**src/rtl/adma_atx_split.sv**
```systemverilog
// adma_atx_split: splits one DMA TX descriptor into AXI address transactions (ATXs).
// Define ADMA_ATX_4K_BOUNDARY_EN to keep every ATX inside a single 4 KB page.
module adma_atx_split #(
   parameter int unsigned ADDR_W        = 32,
   parameter int unsigned DMA_LENGTH_W  = 16,
   parameter int unsigned DATA_W        = 32,
   parameter int unsigned MAX_BURST_LEN = 16,
   parameter int unsigned ATX_NUM_OSTD  = 4
) (
   input  logic                    clk,
   input  logic                    rst_n,
   input  logic                    tx_vld_i,
   output logic                    tx_rdy_o,
   input  logic [ADDR_W-1:0]       tx_addr_i,
   input  logic [DMA_LENGTH_W-1:0] tx_len_i,
   output logic                    atx_vld_o,
   input  logic                    atx_rdy_i,
   output logic [ADDR_W-1:0]       atx_addr_o,
   output logic [7:0]              atx_len_o,
   output logic                    atx_last_o,
   output logic                    atx_start_o,
   output logic                    atx_start_last_o,
   input  logic                    atx_done_i,
   output logic                    idle_o
);

   localparam int unsigned Bytes   = DATA_W / 8;
   localparam int unsigned AddrLsb = $clog2(Bytes);
   localparam int unsigned RemW    = DMA_LENGTH_W + 1;
   localparam int unsigned CalcW   = RemW + 13;
   localparam int unsigned OstdW   = $clog2(ATX_NUM_OSTD + 1);
   localparam logic [ADDR_W-1:0] AddrMask = ~(ADDR_W'(Bytes - 1));

   typedef enum logic [1:0] {StIdle, StCalc, StIssue} state_e;

   state_e            state_q, state_d;
   logic [ADDR_W-1:0] cur_addr_q, cur_addr_d;
   logic [RemW-1:0]   remain_q, remain_d;
   logic [8:0]        burst_q, burst_d;
   logic              last_q, last_d;
   logic [OstdW-1:0]  ostd_q, ostd_d;

   logic [CalcW-1:0]  remain_ext;
   logic [CalcW-1:0]  burst_c;
   logic              atx_start;

   // Burst size for the ATX at cur_addr_q; only consumed in CALC.
   always_comb begin
      remain_ext = CalcW'(remain_q);
      burst_c    = (remain_ext < CalcW'(MAX_BURST_LEN)) ? remain_ext : CalcW'(MAX_BURST_LEN);
`ifdef ADMA_ATX_4K_BOUNDARY_EN
      begin
         logic [CalcW-1:0] to_4k;
         to_4k = (CalcW'(4096) - CalcW'(cur_addr_q[11:0])) >> AddrLsb;
         if (to_4k < burst_c) burst_c = to_4k;
      end
`endif
   end

   assign atx_start = atx_vld_o & atx_rdy_i;

   always_comb begin
      state_d    = state_q;
      cur_addr_d = cur_addr_q;
      remain_d   = remain_q;
      burst_d    = burst_q;
      last_d     = last_q;
      unique case (state_q)
         StIdle: begin
            if (tx_vld_i) begin
               cur_addr_d = tx_addr_i & AddrMask;
               remain_d   = RemW'(tx_len_i) + RemW'(1);
               state_d    = StCalc;
            end
         end
         StCalc: begin
            burst_d = burst_c[8:0];
            last_d  = (burst_c == remain_ext);
            state_d = StIssue;
         end
         StIssue: begin
            if (atx_start) begin
               cur_addr_d = cur_addr_q + (ADDR_W'(burst_q) << AddrLsb);
               remain_d   = remain_q - RemW'(burst_q);
               state_d    = last_q ? StIdle : StCalc;
            end
         end
         default: state_d = StIdle;
      endcase
   end

   // A done pulse with nothing outstanding is dropped.
   always_comb begin
      ostd_d = ostd_q;
      if (atx_start && !(atx_done_i && ostd_q != '0)) begin
         ostd_d = ostd_q + OstdW'(1);
      end else if (!atx_start && atx_done_i && ostd_q != '0) begin
         ostd_d = ostd_q - OstdW'(1);
      end
   end

   always_ff @(posedge clk or negedge rst_n) begin
      if (!rst_n) begin
         state_q    <= StIdle;
         cur_addr_q <= '0;
         remain_q   <= '0;
         burst_q    <= 9'd1;
         last_q     <= 1'b0;
         ostd_q     <= '0;
      end else begin
         state_q    <= state_d;
         cur_addr_q <= cur_addr_d;
         remain_q   <= remain_d;
         burst_q    <= burst_d;
         last_q     <= last_d;
         ostd_q     <= ostd_d;
      end
   end

   assign tx_rdy_o         = (state_q == StIdle);
   assign atx_vld_o        = (state_q == StIssue) && (ostd_q < OstdW'(ATX_NUM_OSTD));
   assign atx_addr_o       = cur_addr_q;
   assign atx_len_o        = 8'(burst_q - 9'd1);
   assign atx_last_o       = last_q;
   assign atx_start_o      = atx_start;
   assign atx_start_last_o = atx_start & last_q;
   assign idle_o           = (state_q == StIdle) && (ostd_q == '0);

endmodule

```
**config.mk**
```make
export PLATFORM = asap7
export DESIGN_NAME = adma_atx_split
export DESIGN_NICKNAME = d
export VERILOG_FILES = /design/src/rtl/adma_atx_split.sv
export SDC_FILE = /design/constraint.sdc
export NUM_CORES = 1
export LEC_CHECK = 0
export ABC_AREA = 1
export BUFFER_PORTS_ARGS = -buffer_cell BUFx2_ASAP7_75t_R
export CAP_MARGIN = 20
export CORE_MARGIN = 1
export CORE_UTILIZATION = 30
export CORNER = WC
export CTS_BUF_LIST = BUFx4_ASAP7_75t_R
export DETAILED_ROUTE_END_ITERATION = 10
export GPL_TIMING_DRIVEN = 0
export PLACE_DENSITY = 0.61
export SYNTH_ARGS = -nofsm -noshare
export SYNTH_HDL_FRONTEND = slang
export SYNTH_SLANG_ARGS = --single-unit
```
**constraint.sdc**
```tcl
# times in ps, capacitances in fF
create_clock -name clk -period 580 [get_ports clk]
set_input_delay 87 -clock clk [delete_from_list [all_inputs] [get_ports clk]]
set_output_delay 87 -clock clk [all_outputs]
set_load 1 [all_outputs]
```
Word-level counts from Yosys, hierarchy flattened
Index checks and enable logic that the tools add are counted.

Output and inout port bits: 46. Input bits: 53. Register bits after elaboration: 64. Logic and storage cells: 49.

Eq/ne operators: 5. Reductions and logical operators: 15. Multiplexer cells: 13. Add/sub/neg operators: 6. Magnitude comparators: 2. Bitwise gates (word level): 2.

Operator list (count): two-way mux 32 bit (2); case mux 32 bit (2 select lines) (1); two-way mux 17 bit (3); case mux 17 bit (2 select lines) (1); adder 32 x 11 -> 32 bit (1); adder 16 x 1 -> 17 bit, second input constant (1); equality test 17 bit (1); < comparator 17 x 5 -> 1 bit, second input constant (1); subtractor 17 x 9 -> 17 bit (1); subtractor 8 x 1 -> 8 bit, second input constant (1); logical AND 1 bit (6); two-way mux 3 bit (2); case mux 2 bit (3 select lines) (1); two-way mux 2 bit (2); != test 2 bit, second input constant (2); nonzero test 2 bit (2); adder 3 x 1 -> 3 bit, second input constant (1); zero test 3 bit (1); < comparator 3 bit, second input constant (1); AND reduction 3 bit (1); nonzero test 3 bit (1); subtractor 3 x 1 -> 3 bit, second input constant (1); AND 1 bit (2); equality test 2 x 1 -> 1 bit, second input constant (1); 5 further kinds (6).

Logic depth before layout (Yosys ltp)
Gate-level depths: netlist of run 1.

Depth in word-level cells: 8. Mapped depth: 11. Depth with buffers taken out: 10.

Least setup slack after synthesis of run 1
Ideal clock, no wire load.

Path kind: register to register. From: register burst_q[0]. To: register remain_q[12]. Setup time: 36.6 ps. Path buffers: 0. Slack: 105.2 ps. Data arrival time: 438.2 ps. Period minus slack after synthesis: 474.8 ps. Cell stages (with the launch flop): 11. Data required time: 543.4 ps. Path through: DFFASRHQNx1 INVx1 NAND2x1 INVx1 FAx1 NAND2x1 AOI21x1 AOI21x1 AND3x1 OAI21x1 AOI21x1.

Longest elaborated chain between the ends: 3.

Ends and longest elaborated chain: start: declaration (line 39) `logic [8:0] burst_q, burst_d;`; start signal: assignment (line 114) `burst_q <= burst_d;`; subtractor 17 x 9 -> 17 bit (line 84) `remain_d = remain_q - RemW'(burst_q);`; two-way mux 17 bit (line 82) `if (atx_start) begin`; case mux 17 bit (2 select lines) (line 68) `unique case (state_q)`; end signal: assignment (line 113) `remain_q <= remain_d;`; end: declaration (line 38) `logic [RemW-1:0] remain_q, remain_d;`.

No other way between the ends. The select of a mux whose other input is x is not followed. A chain may end at the register's enable or synchronous reset.

Worst setup path after layout of run 1
From: register burst_q[0]. To: output atx_len_o[6].

Longest elaborated chain between the ends: 1.

Ends and longest elaborated chain: subtractor 8 x 1 -> 8 bit (line 123) `assign atx_len_o = 8'(burst_q - 9'd1);`; end: declaration (line 19) `output logic [7:0] atx_len_o,`.

No other way between the ends.

==> flow_summary.yaml, run 1 <==
placement:
  place.gp.congestion: 0.575
  portBuffers: 94
  dp_hpwl_um: 1630
sta:
  finalSetupViolCount: 0
  max_freq_mhz: 1880
  fin_skew_ps: 6.83
  fin_crit_ps: 533
  finalMaxSlewViolations: 0
  rsz0062_at_grt: "false"
  tns_ps: 0
  hold_violations: 0
  max-slew-margin-rel_pct: 51.0
  timing.hold.ws_ps: 14.5
  period_share_pct: 91.9
  tightest_slew_ps: 157
global_route:
  grt_pass1_vias: 5784
  m2_usage_pct: 17.7
  gr-total-overflow: 0
  m4_usage_pct: 1.87
  grt_start_max_net_pins: 28
  grt_util_m3_pct: 15.7
  busiest_layer: "M2"
  grt_usage_pct: 7.60
  grt_pass1_wl_um: 3080
clock_network:
  htreeDepth: 3
  clk_pin_slew_ps: 32
  cts_max_path_buffers: 2
  cts_tree: "done"
  numCtsBuffers: 9
  post_cts_resized: 0
  cts_sinks: 58
  cts_root_buffer: "BUFx4"
  clkLatencyLatePin_ps: 93
  cts_setup_buffers: 0
critical_path:
  timing.rr.start: "state_q[0]$_DFFE_PN0P_"
  r2r_end: "state_q[0]$_DFFE_PN0P_"
  critPathArrivalTime_ps: 446
  reg2reg_slack_ps: 51
  required_ps: 493
  rr_worst_depth: 9
  cp-end-kind: "primary output"
  start_kind: "flop"
  cp_max_fo: 6
  critPathKind: "flop to primary output"
synthesis:
  synthTopCellsByCount: "79 x INVx1, 67 x NAND2x1, 63 x OAI21x1"
  synth_area_per_cell_sq_um: 0.122
  synth_ff_type: "DFFASRHQNx1"
  ys_seq_elements: 58
  synth_area_leaders: "DFFASRHQNx1 28%, OAI21x1 9.5%, NAND2x1 7.6%"
  synth_top_area_cell: "DFFASRHQNx1"
  synthesis.area_sq_um: 77.6
  syn_inst: 638
  synth_top_area_share_pct: 28.3
  synth_comb_area_leader: "simple AND/OR/NAND/NOR gates"
  synth_compound_area_share_pct: 27.0
  yosysWarnings: 1
  synth.distinct_cells: 40
  synth_xor_area_share_pct: 4.36
  synth-simple-area-share_pct: 29.8
  yosysMostFrequentCell: "INVx1"
  synthArstFlopShare_pct: 100
  ys_seq_area_share_pct: 28.3
  synth_fa_ha_area_share_pct: 1.13
floorplan:
  dieArea_sq_um: 327
  io_pins: 99
  rows: 59
  initial_utilization_pct: 30.4
  die_h_um: 18.1
  core_area_sq_um: 255
  die_x_um: 18.1
detailed_routing:
  dr.pass1.iters: 4
  routed_wl_um: 2020
  drc: 0
  routed_via_density: 6.62
  drtAntennaViolNets: 0
  num_vias: 6138
  routedWlPerCell_um: 2.17
  drt-initial-drc-count: 111
cells_and_area:
  drive_gt1_share_pct: 31.3
  nets: 860
  diodes: 0
  fillCellCount: 1339
  syn_to_final_growth_pct: 19.1
run_status:
  status: "completed"
worst_hold_path:
  hp-class: "input pin to asynchronous set/reset pin"
flow_run:
  max_cap_viol_count: 0
power_and_ir_drop:
  powerDensity_nw_per_um2: 8590
  power_leakage_uw: 0.912
  peakVddDrop_v: 0.00418
layout make-up:
class | instances | area (sq um) | area share [%]
Multi-Input combinational cell | 456 | 48.3 | 52.3
Tie cell | 60 | 2.62 | 2.84
Tap cell | 118 | 3.44 | 3.72
Clock buffer | 9 | 0.919 | 0.993
Timing Repair Buffer | 97 | 7.52 | 8.14
Inverter | 94 | 4.51 | 4.87
Clock inverter | 7 | 0.437 | 0.473
Sequential cell | 58 | 22.0 | 23.8
Buffer | 28 | 2.70 | 2.92
metal layers:
layer  share of wire [%]  vias up  wire, um
M1                     -     2362         -
M4                   8.2       68       165
M6                     0        0         0
M5                   2.6        0        53
M7                     0        -         0
M3                    50      332      1000
M2                    39     3376       793
kinds of logic after synthesis:
| group | Yosys count |
|---|---|
| buffers and inverters | 122 |
| AO/OA/AOI/OAI | 188 |
| other | 2 |
| XOR/XNOR | 21 |
| flip-flops | 58 |
| adder cells (fa/ha/maj) | 5 |
| AND/OR/NAND/NOR | 242 |
how the worst max path moves through the flow:
stage,start,to,cells past startpoint
after floorplan,burst_q[0]$_DFFE_PN1P_,remain_q[12]$_DFFE_PN0P_,10
after global placement,state_q[0]$_DFFE_PN0P_,state_q[0]$_DFFE_PN0P_,9
after detailed placement,state_q[0]$_DFFE_PN0P_,state_q[0]$_DFFE_PN0P_,9
after CTS,burst_q[0]$_DFFE_PN1P_,atx_len_o[6],6
after global routing,burst_q[0]$_DFFE_PN1P_,atx_len_o[7],6
final,burst_q[0]$_DFFE_PN1P_,atx_len_o[6],6
state kept, by name (all words and copies together), names as in the netlist:
signal      count
atx_last_o      1
ostd_q          3
atx_addr_o     30
remain_q       17
burst_q         5
state_q         2
power by group:
group	leakage, uW	internal (uW)	switching, uW	total (uW)
registers	0.138	155	52.4	208
logic	0.753	217	306	524
clock network	0.0205	24.5	37.8	62.4
worst max-delay path: stages (launching register included):
cell and delay (ps):
DFFASRHQNx1 131, INVx1 43, OR3x1 59, NOR2x1 28, AND2x2 40, BUFx2 27, BUFx2 26
stage by stage:
step	worst slack (ps)	instance area [sq um]	instances	total power (uW)	util, %
5_1_grt	30.0	92.5	927	830	36.2
3_3_place_gp	53.7	90.4	908	731	35.4
4_1_cts	43.9	92.5	927	797	36.2
3_5_place_dp	53.3	91.0	910	735	35.6
6_report	47.1	92.5	927	794	36.2
2_1_floorplan	105	80.1	696	626	-
layout by cell type, fill, tap and decap left out, drive strengths merged, types with 3 or more instances in the layout:
master,netlist,layout
OR4,5,5
AO22,6,6
NAND3,11,11
AOI22,6,6
XOR2,15,15
OAI21,63,63
OA21,24,24
TIEHI,1,58
AND2,30,30
AOI21,42,42
OA22,3,3
BUF,28,134
XNOR2,6,6
DFFASRHQN,58,58
FA,3,3
OAI22,4,4
AND4,10,10
NAND2,72,72
INV,94,101
AO21,37,37
OR3,17,17
NOR2,63,63
AND3,30,30
timing repair:
| item | in CTS | in global routing |
|---|---|---|
| hold buffers | 1 | 0 |
| endpoints found under the setup margin | 0 | 0 |
| endpoints found under the hold margin | 14 | 0 |
No activity file was read; power rests on OpenSTA's default activity.
==> run 2, diff against run 1 <==
ABC_AREA = not set   (was 1)
==> run 2 against run 1 <==
Sequential share of layout area rose by 1.7 points. Register-to-register slack got worse by 26 ps. Worst hold slack improved by 3.0 ps. Synthesized cell count fell by 14%. Critical path depth rose by 4. Cell count fell by 10%. Clock skew barely moved. Total power fell by 14%. Combinational power fell by 20%. Maximum frequency fell by 4.0%. Count of clock-buffer cells in the layout rose by 1.
==> flow_summary.yaml, run 2 <==
sta:
  tns_ps: 0
  tightest_slew_ps: 129
  fin_skew_ps: 6.85
  finalSetupViolCount: 0
  max-slew-margin-rel_pct: 59.6
  max_freq_mhz: 1800
  fin_crit_ps: 555
  period_share_pct: 95.7
  finalMaxSlewViolations: 0
  hold_violations: 0
  rsz0062_at_grt: "false"
synthesis:
  synth_area_per_cell_sq_um: 0.130
  syn_inst: 551
  synth_top_area_share_pct: 30.6
  ys_seq_area_share_pct: 30.6
  synth_xor_area_share_pct: 5.81
  yosysWarnings: 1
  yosysMostFrequentCell: "INVx1"
  synth_ff_type: "DFFASRHQNx1"
  synthArstFlopShare_pct: 100
  synth_top_area_cell: "DFFASRHQNx1"
  synthesis.area_sq_um: 71.8
  synth_comb_area_leader: "compound AO/OA/AOI/OAI gates"
  synth_area_leaders: "DFFASRHQNx1 31%, AO21x1 5.0%, AND3x1 4.0%"
  synth.distinct_cells: 49
  synth_compound_area_share_pct: 29.3
  synthTopCellsByCount: "63 x INVx1, 58 x DFFASRHQNx1, 41 x AO21x1"
  ys_seq_elements: 58
  synth-simple-area-share_pct: 22.9
  synth_fa_ha_area_share_pct: 1.58
placement:
  place.gp.congestion: 0.571
  dp_hpwl_um: 1570
  portBuffers: 94
global_route:
  grt_usage_pct: 8.12
  gr-total-overflow: 0
  grt_pass1_wl_um: 3070
  grt_pass1_vias: 5430
  grt_start_max_net_pins: 27
flow_run:
  max_cap_viol_count: 0
cells_and_area:
  nets: 773
  syn_to_final_growth_pct: 20.4
  regArea_sq_um: 22.0
  fillCellCount: 1228
  final_common_cell: "BUFx2"
  largest_reg_flops: 30
  final_cell_mix: "127 x BUFx2, 63 x INVx1, 58 x DFFASRHQNx1, 58 x TIEHIx1, 41 x AO21x1"
  drive_gt1_share_pct: 38.2
  postLayoutCoreUtil_pct: 37.2
  multi_input_area_sq_um: 42.8
  diodes: 0
critical_path:
  critPathKind: "flop to flop"
  endpoint: "remain_q[6]$_DFFE_PN0P_"
  crit_buf_inv: 3
  cp_max_fo: 9
  cpPeakStageDelay_ps: 103
  start_kind: "flop"
  startpoint: "burst_q[0]$_DFFE_PN1P_"
  r2r_end: "remain_q[6]$_DFFE_PN0P_"
  cpMostUsedCell: "MAJx2"
  rr_worst_depth: 10
  reg2reg_slack_ps: 25
  cp-end-kind: "flop"
  required_ps: 669
  crit_family: "adder cells"
  crit_chain: "BUFx6f, INVx1, AND2x2, FAx1, MAJx2, MAJx2, OA21x2, OR5x1, OA211x2, BUFx2"
  critical-path-slowest-cell: "DFFASRHQNx1"
  timing.rr.start: "burst_q[0]$_DFFE_PN1P_"
  critPathArrivalTime_ps: 644
  crit_cells: 10
clock_network:
  numCtsBuffers: 9
  cts_max_path_buffers: 2
  clk_pin_slew_ps: 32
  htreeDepth: 3
  cts_root_buffer: "BUFx4"
  clkLatencyLatePin_ps: 93
  cts_sinks: 58
  cts_tree: "done"
floorplan:
  io_pins: 99
  core_area_sq_um: 233
  die_x_um: 17.5
  initial_utilization_pct: 30.9
  die_h_um: 17.5
  dieArea_sq_um: 305
  rows: 56
detailed_routing:
  num_vias: 6278
  drc: 0
  routed_wl_um: 2060
  routed_via_density: 7.53
  dr.pass1.iters: 4
  drtAntennaViolNets: 0
  drt-initial-drc-count: 109
  routedWlPerCell_um: 2.47
run_status:
  status: "completed"
power_and_ir_drop:
  powerDensity_nw_per_um2: 7930
  peakVddDrop_v: 0.00263
  power_leakage_uw: 0.861
worst_hold_path:
  hp-class: "input pin to asynchronous set/reset pin"
run 2: power breakdown:
group          switching (uW)  internal, uW
sequential               54.1           152
combinational             219           198
clock                    35.9          26.2
total                     309           376
run 2: how the worst min path moves through the flow:
stage | from | end | cells past startpoint
finish | rst_n | atx_addr_o[23]$_DFFE_PN0P_ | 2
global route | rst_n | atx_addr_o[24]$_DFFE_PN0P_ | 2
CTS | rst_n | atx_addr_o[24]$_DFFE_PN0P_ | 2
detailed placement | atx_addr_o[3]$_DFFE_PN0P_ | atx_addr_o[3]$_DFFE_PN0P_ | 1
global placement | atx_addr_o[3]$_DFFE_PN0P_ | atx_addr_o[3]$_DFFE_PN0P_ | 1
floorplan | rst_n | burst_q[0]$_DFFE_PN1P_ | 0
run 2: logic make-up after synthesis:
kind of cell             after synthesis
other                                  2
AND/OR/NAND/NOR                      173
XOR/XNOR                              26
adder cells (fa/ha/maj)                7
AO/OA/AOI/OAI                        173
buffers and inverters                112
flip-flops                            58
run 2: timing repair:
action                                 CTS  global route
setup buffers                            0             0
endpoints found under the hold margin   14             0
gates resized for setup                  0             0
hold buffers                             1             0
run 2: stage by stage:
stage	hold slack, ps	cell area, sq um	cells	worst slack (ps)	total power (uW)
2_1_floorplan	44.2	74.3	609	45.4	523
3_3_place_gp	93.7	84.4	815	29.2	621
3_5_place_dp	95.2	85.0	817	31.7	624
4_1_cts	16.2	86.5	834	26.5	686
5_1_grt	12.3	86.5	834	11.0	714
6_report	17.5	86.5	834	25.1	686
run 2: final cells by class:
| cell class | instances | area share [%] |
|---|---|---|
| well taps | 112 | 3.78 |
| flip-flops and latches | 58 | 25.4 |
| multi-input cells | 379 | 49.5 |
| tie cells | 60 | 3.04 |
| repair buffers | 97 | 8.67 |
| clock buffers | 10 | 1.18 |
| clock inverters | 6 | 0.405 |
| inverters | 65 | 3.32 |
| plain buffers | 47 | 4.67 |
run 2: metal layers:
layer	up-vias	wire [um]	global-route usage (%)
M2	3546	821	20.2
M7	-	0	0
M5	0	52	1.76
M6	0	0	0
M1	2261	-	-
M3	419	947	15.1
M4	52	236	2.67
==> run 3, diff against run 2 <==
REMOVE_ABC_BUFFERS = 1   (was not set)
==> run 3 against run 2 <==
Design area decreased by 2.0%. Clock power increased by 5.3%. Total power decreased by 3.4%.
==> flow_summary.yaml, run 3 (same netlist as run 2, synthesis figures left out) <==
cells_and_area:
  finish.instance_area_sq_um: 84.8
  drive_gt1_share_pct: 35.8
  postLayoutCoreUtil_pct: 36.4
  final_common_cell: "BUFx2"
  diodes: 0
  largest_reg_flops: 30
  syn_to_final_growth_pct: 18.1
  nets: 743
  final_cell_mix: "99 x BUFx2, 62 x INVx1, 58 x DFFASRHQNx1, 58 x TIEHIx1, 41 x AO21x1"
detailed_routing:
  num_vias: 5948
  dr.pass1.iters: 4
  drtAntennaViolNets: 0
  drt-initial-drc-count: 147
  routedWlPerCell_um: 2.29
  drc: 0
  routed_via_density: 7.40
  routed_wl_um: 1840
critical_path:
  r2r_end: "atx_addr_o[22]$_DFFE_PN0P_"
  crit_chain: "OAI21x1, AND2x4, AND5x1, OR3x1, AND3x1"
  reg2reg_slack_ps: 10
  critical-path-slowest-cell: "DFFASRHQNx1"
  required_ps: 645
  start_kind: "flop"
  cpPeakStageDelay_ps: 149
  rr_worst_depth: 5
  critPathArrivalTime_ps: 634
  cp-end-kind: "flop"
  cp_max_fo: 44
  timing.rr.start: "state_q[1]$_DFFE_PN0P_"
  critPathKind: "flop to flop"
floorplan:
  initial_utilization_pct: 30.9
  die_x_um: 17.5
  dieArea_sq_um: 305
  rows: 56
  die_h_um: 17.5
  io_pins: 99
  core_area_sq_um: 233
sta:
  timing.hold.ws_ps: 14.4
  finalMaxSlewViolations: 0
  hold_violations: 0
  worst_slack_ps: 10.2
  tns_ps: 0
  tightest_slew_ps: 198
  period_share_pct: 98.2
  fin_skew_ps: 6.57
  fin_crit_ps: 570
  max-slew-margin-rel_pct: 38.0
  finalSetupViolCount: 0
  max_freq_mhz: 1760
  rsz0062_at_grt: "true"
placement:
  dpl_cell_area_sq_um: 82.4
  pre_cts_ws_ps: -112
  place.gp.congestion: 0.555
  portBuffers: 94
  dp_hpwl_um: 1360
global_route:
  gr-total-overflow: 0
  grt_pass1_vias: 5420
  grt_usage_pct: 7.29
  grt_start_max_net_pins: 46
  grt_pass1_wl_um: 2830
clock_network:
  htreeDepth: 3
  cts_root_buffer: "BUFx4"
  clkLatencyLatePin_ps: 92
  cts_sinks: 58
  clk_pin_slew_ps: 32
  numCtsBuffers: 9
  cts_tree: "done"
  cts_max_path_buffers: 2
power_and_ir_drop:
  power_leakage_uw: 0.829
  peakVddDrop_v: 0.00245
  powerDensity_nw_per_um2: 7810
run_status:
  status: "completed"
flow_run:
  max_cap_viol_count: 0
worst_hold_path:
  hp-class: "input pin to asynchronous set/reset pin"
==> run 3: cell types whose count changed in the layout (fill, tap and decap cells not counted), sizes merged <==
| cell | change |
|---|---|
| INV | -2 |
| BUF | -28 |
==> run 3: metrics by stage <==
| stage | power [uW] | std cells |
|---|---|---|
| 2_1_floorplan | 489 | 562 |
| 3_3_place_gp | 580 | 768 |
| 3_5_place_dp | 596 | 780 |
| 4_1_cts | 663 | 800 |
| 5_1_grt | 692 | 804 |
| 6_report | 662 | 804 |
==> run 3: worst max path at each step <==
stage	from	end
after floorplan	state_q[0]$_DFFE_PN0P_	atx_addr_o[10]$_DFFE_PN0P_
after global placement	state_q[0]$_DFFE_PN0P_	atx_addr_o[10]$_DFFE_PN0P_
after detailed placement	state_q[0]$_DFFE_PN0P_	ostd_q[1]$_DFFE_PN0P_
after CTS	state_q[1]$_DFFE_PN0P_	atx_addr_o[29]$_DFFE_PN0P_
after global routing	state_q[1]$_DFFE_PN0P_	atx_addr_o[22]$_DFFE_PN0P_
final	state_q[1]$_DFFE_PN0P_	atx_addr_o[22]$_DFFE_PN0P_
==> run 3: report_power, final <==
part | switching [uW] | internal [uW] | total [uW]
Clock | 35.0 | 30.5 | 65.5
Sequential | 60.6 | 152 | 213
Combinational | 197 | 186 | 384
Total | 293 | 369 | 662
==> run 3: repair_timing <==
item | 4_1_cts | 5_1_grt
hold endpoints to repair | 13 | 0
hold buffers | 1 | 0
endpoints found under the setup margin | 21 | 10
resized for setup | 2 | 1
setup buffers | 3 | 4
pin swaps | 0 | 1
==> run 3: worst max-delay path: cells and delay by family, from the launching register on <==
family           cells  cell delay (ps)
flip-flops           1              149
AND/OR/NAND/NOR      4              270
AO/OA/AOI/OAI        1              112
==> run 3: cell type report <==
cell class | instances | area (sq um)
fillers | 1203 | 148
multi-input cells | 379 | 42.9
flip-flops and latches | 58 | 22.0
repair buffers | 114 | 9.61
well taps | 112 | 3.27
inverters | 65 | 2.89
tie cells | 60 | 2.62
clock buffers | 12 | 1.22
clock inverters | 4 | 0.248
==> run 3: per-layer routing <==
metal	wire [um]	GRT usage, %
M2	699	17.0
M3	888	14.4
M4	190	1.61
M5	62	2.53
M6	0	0
M7	0	0
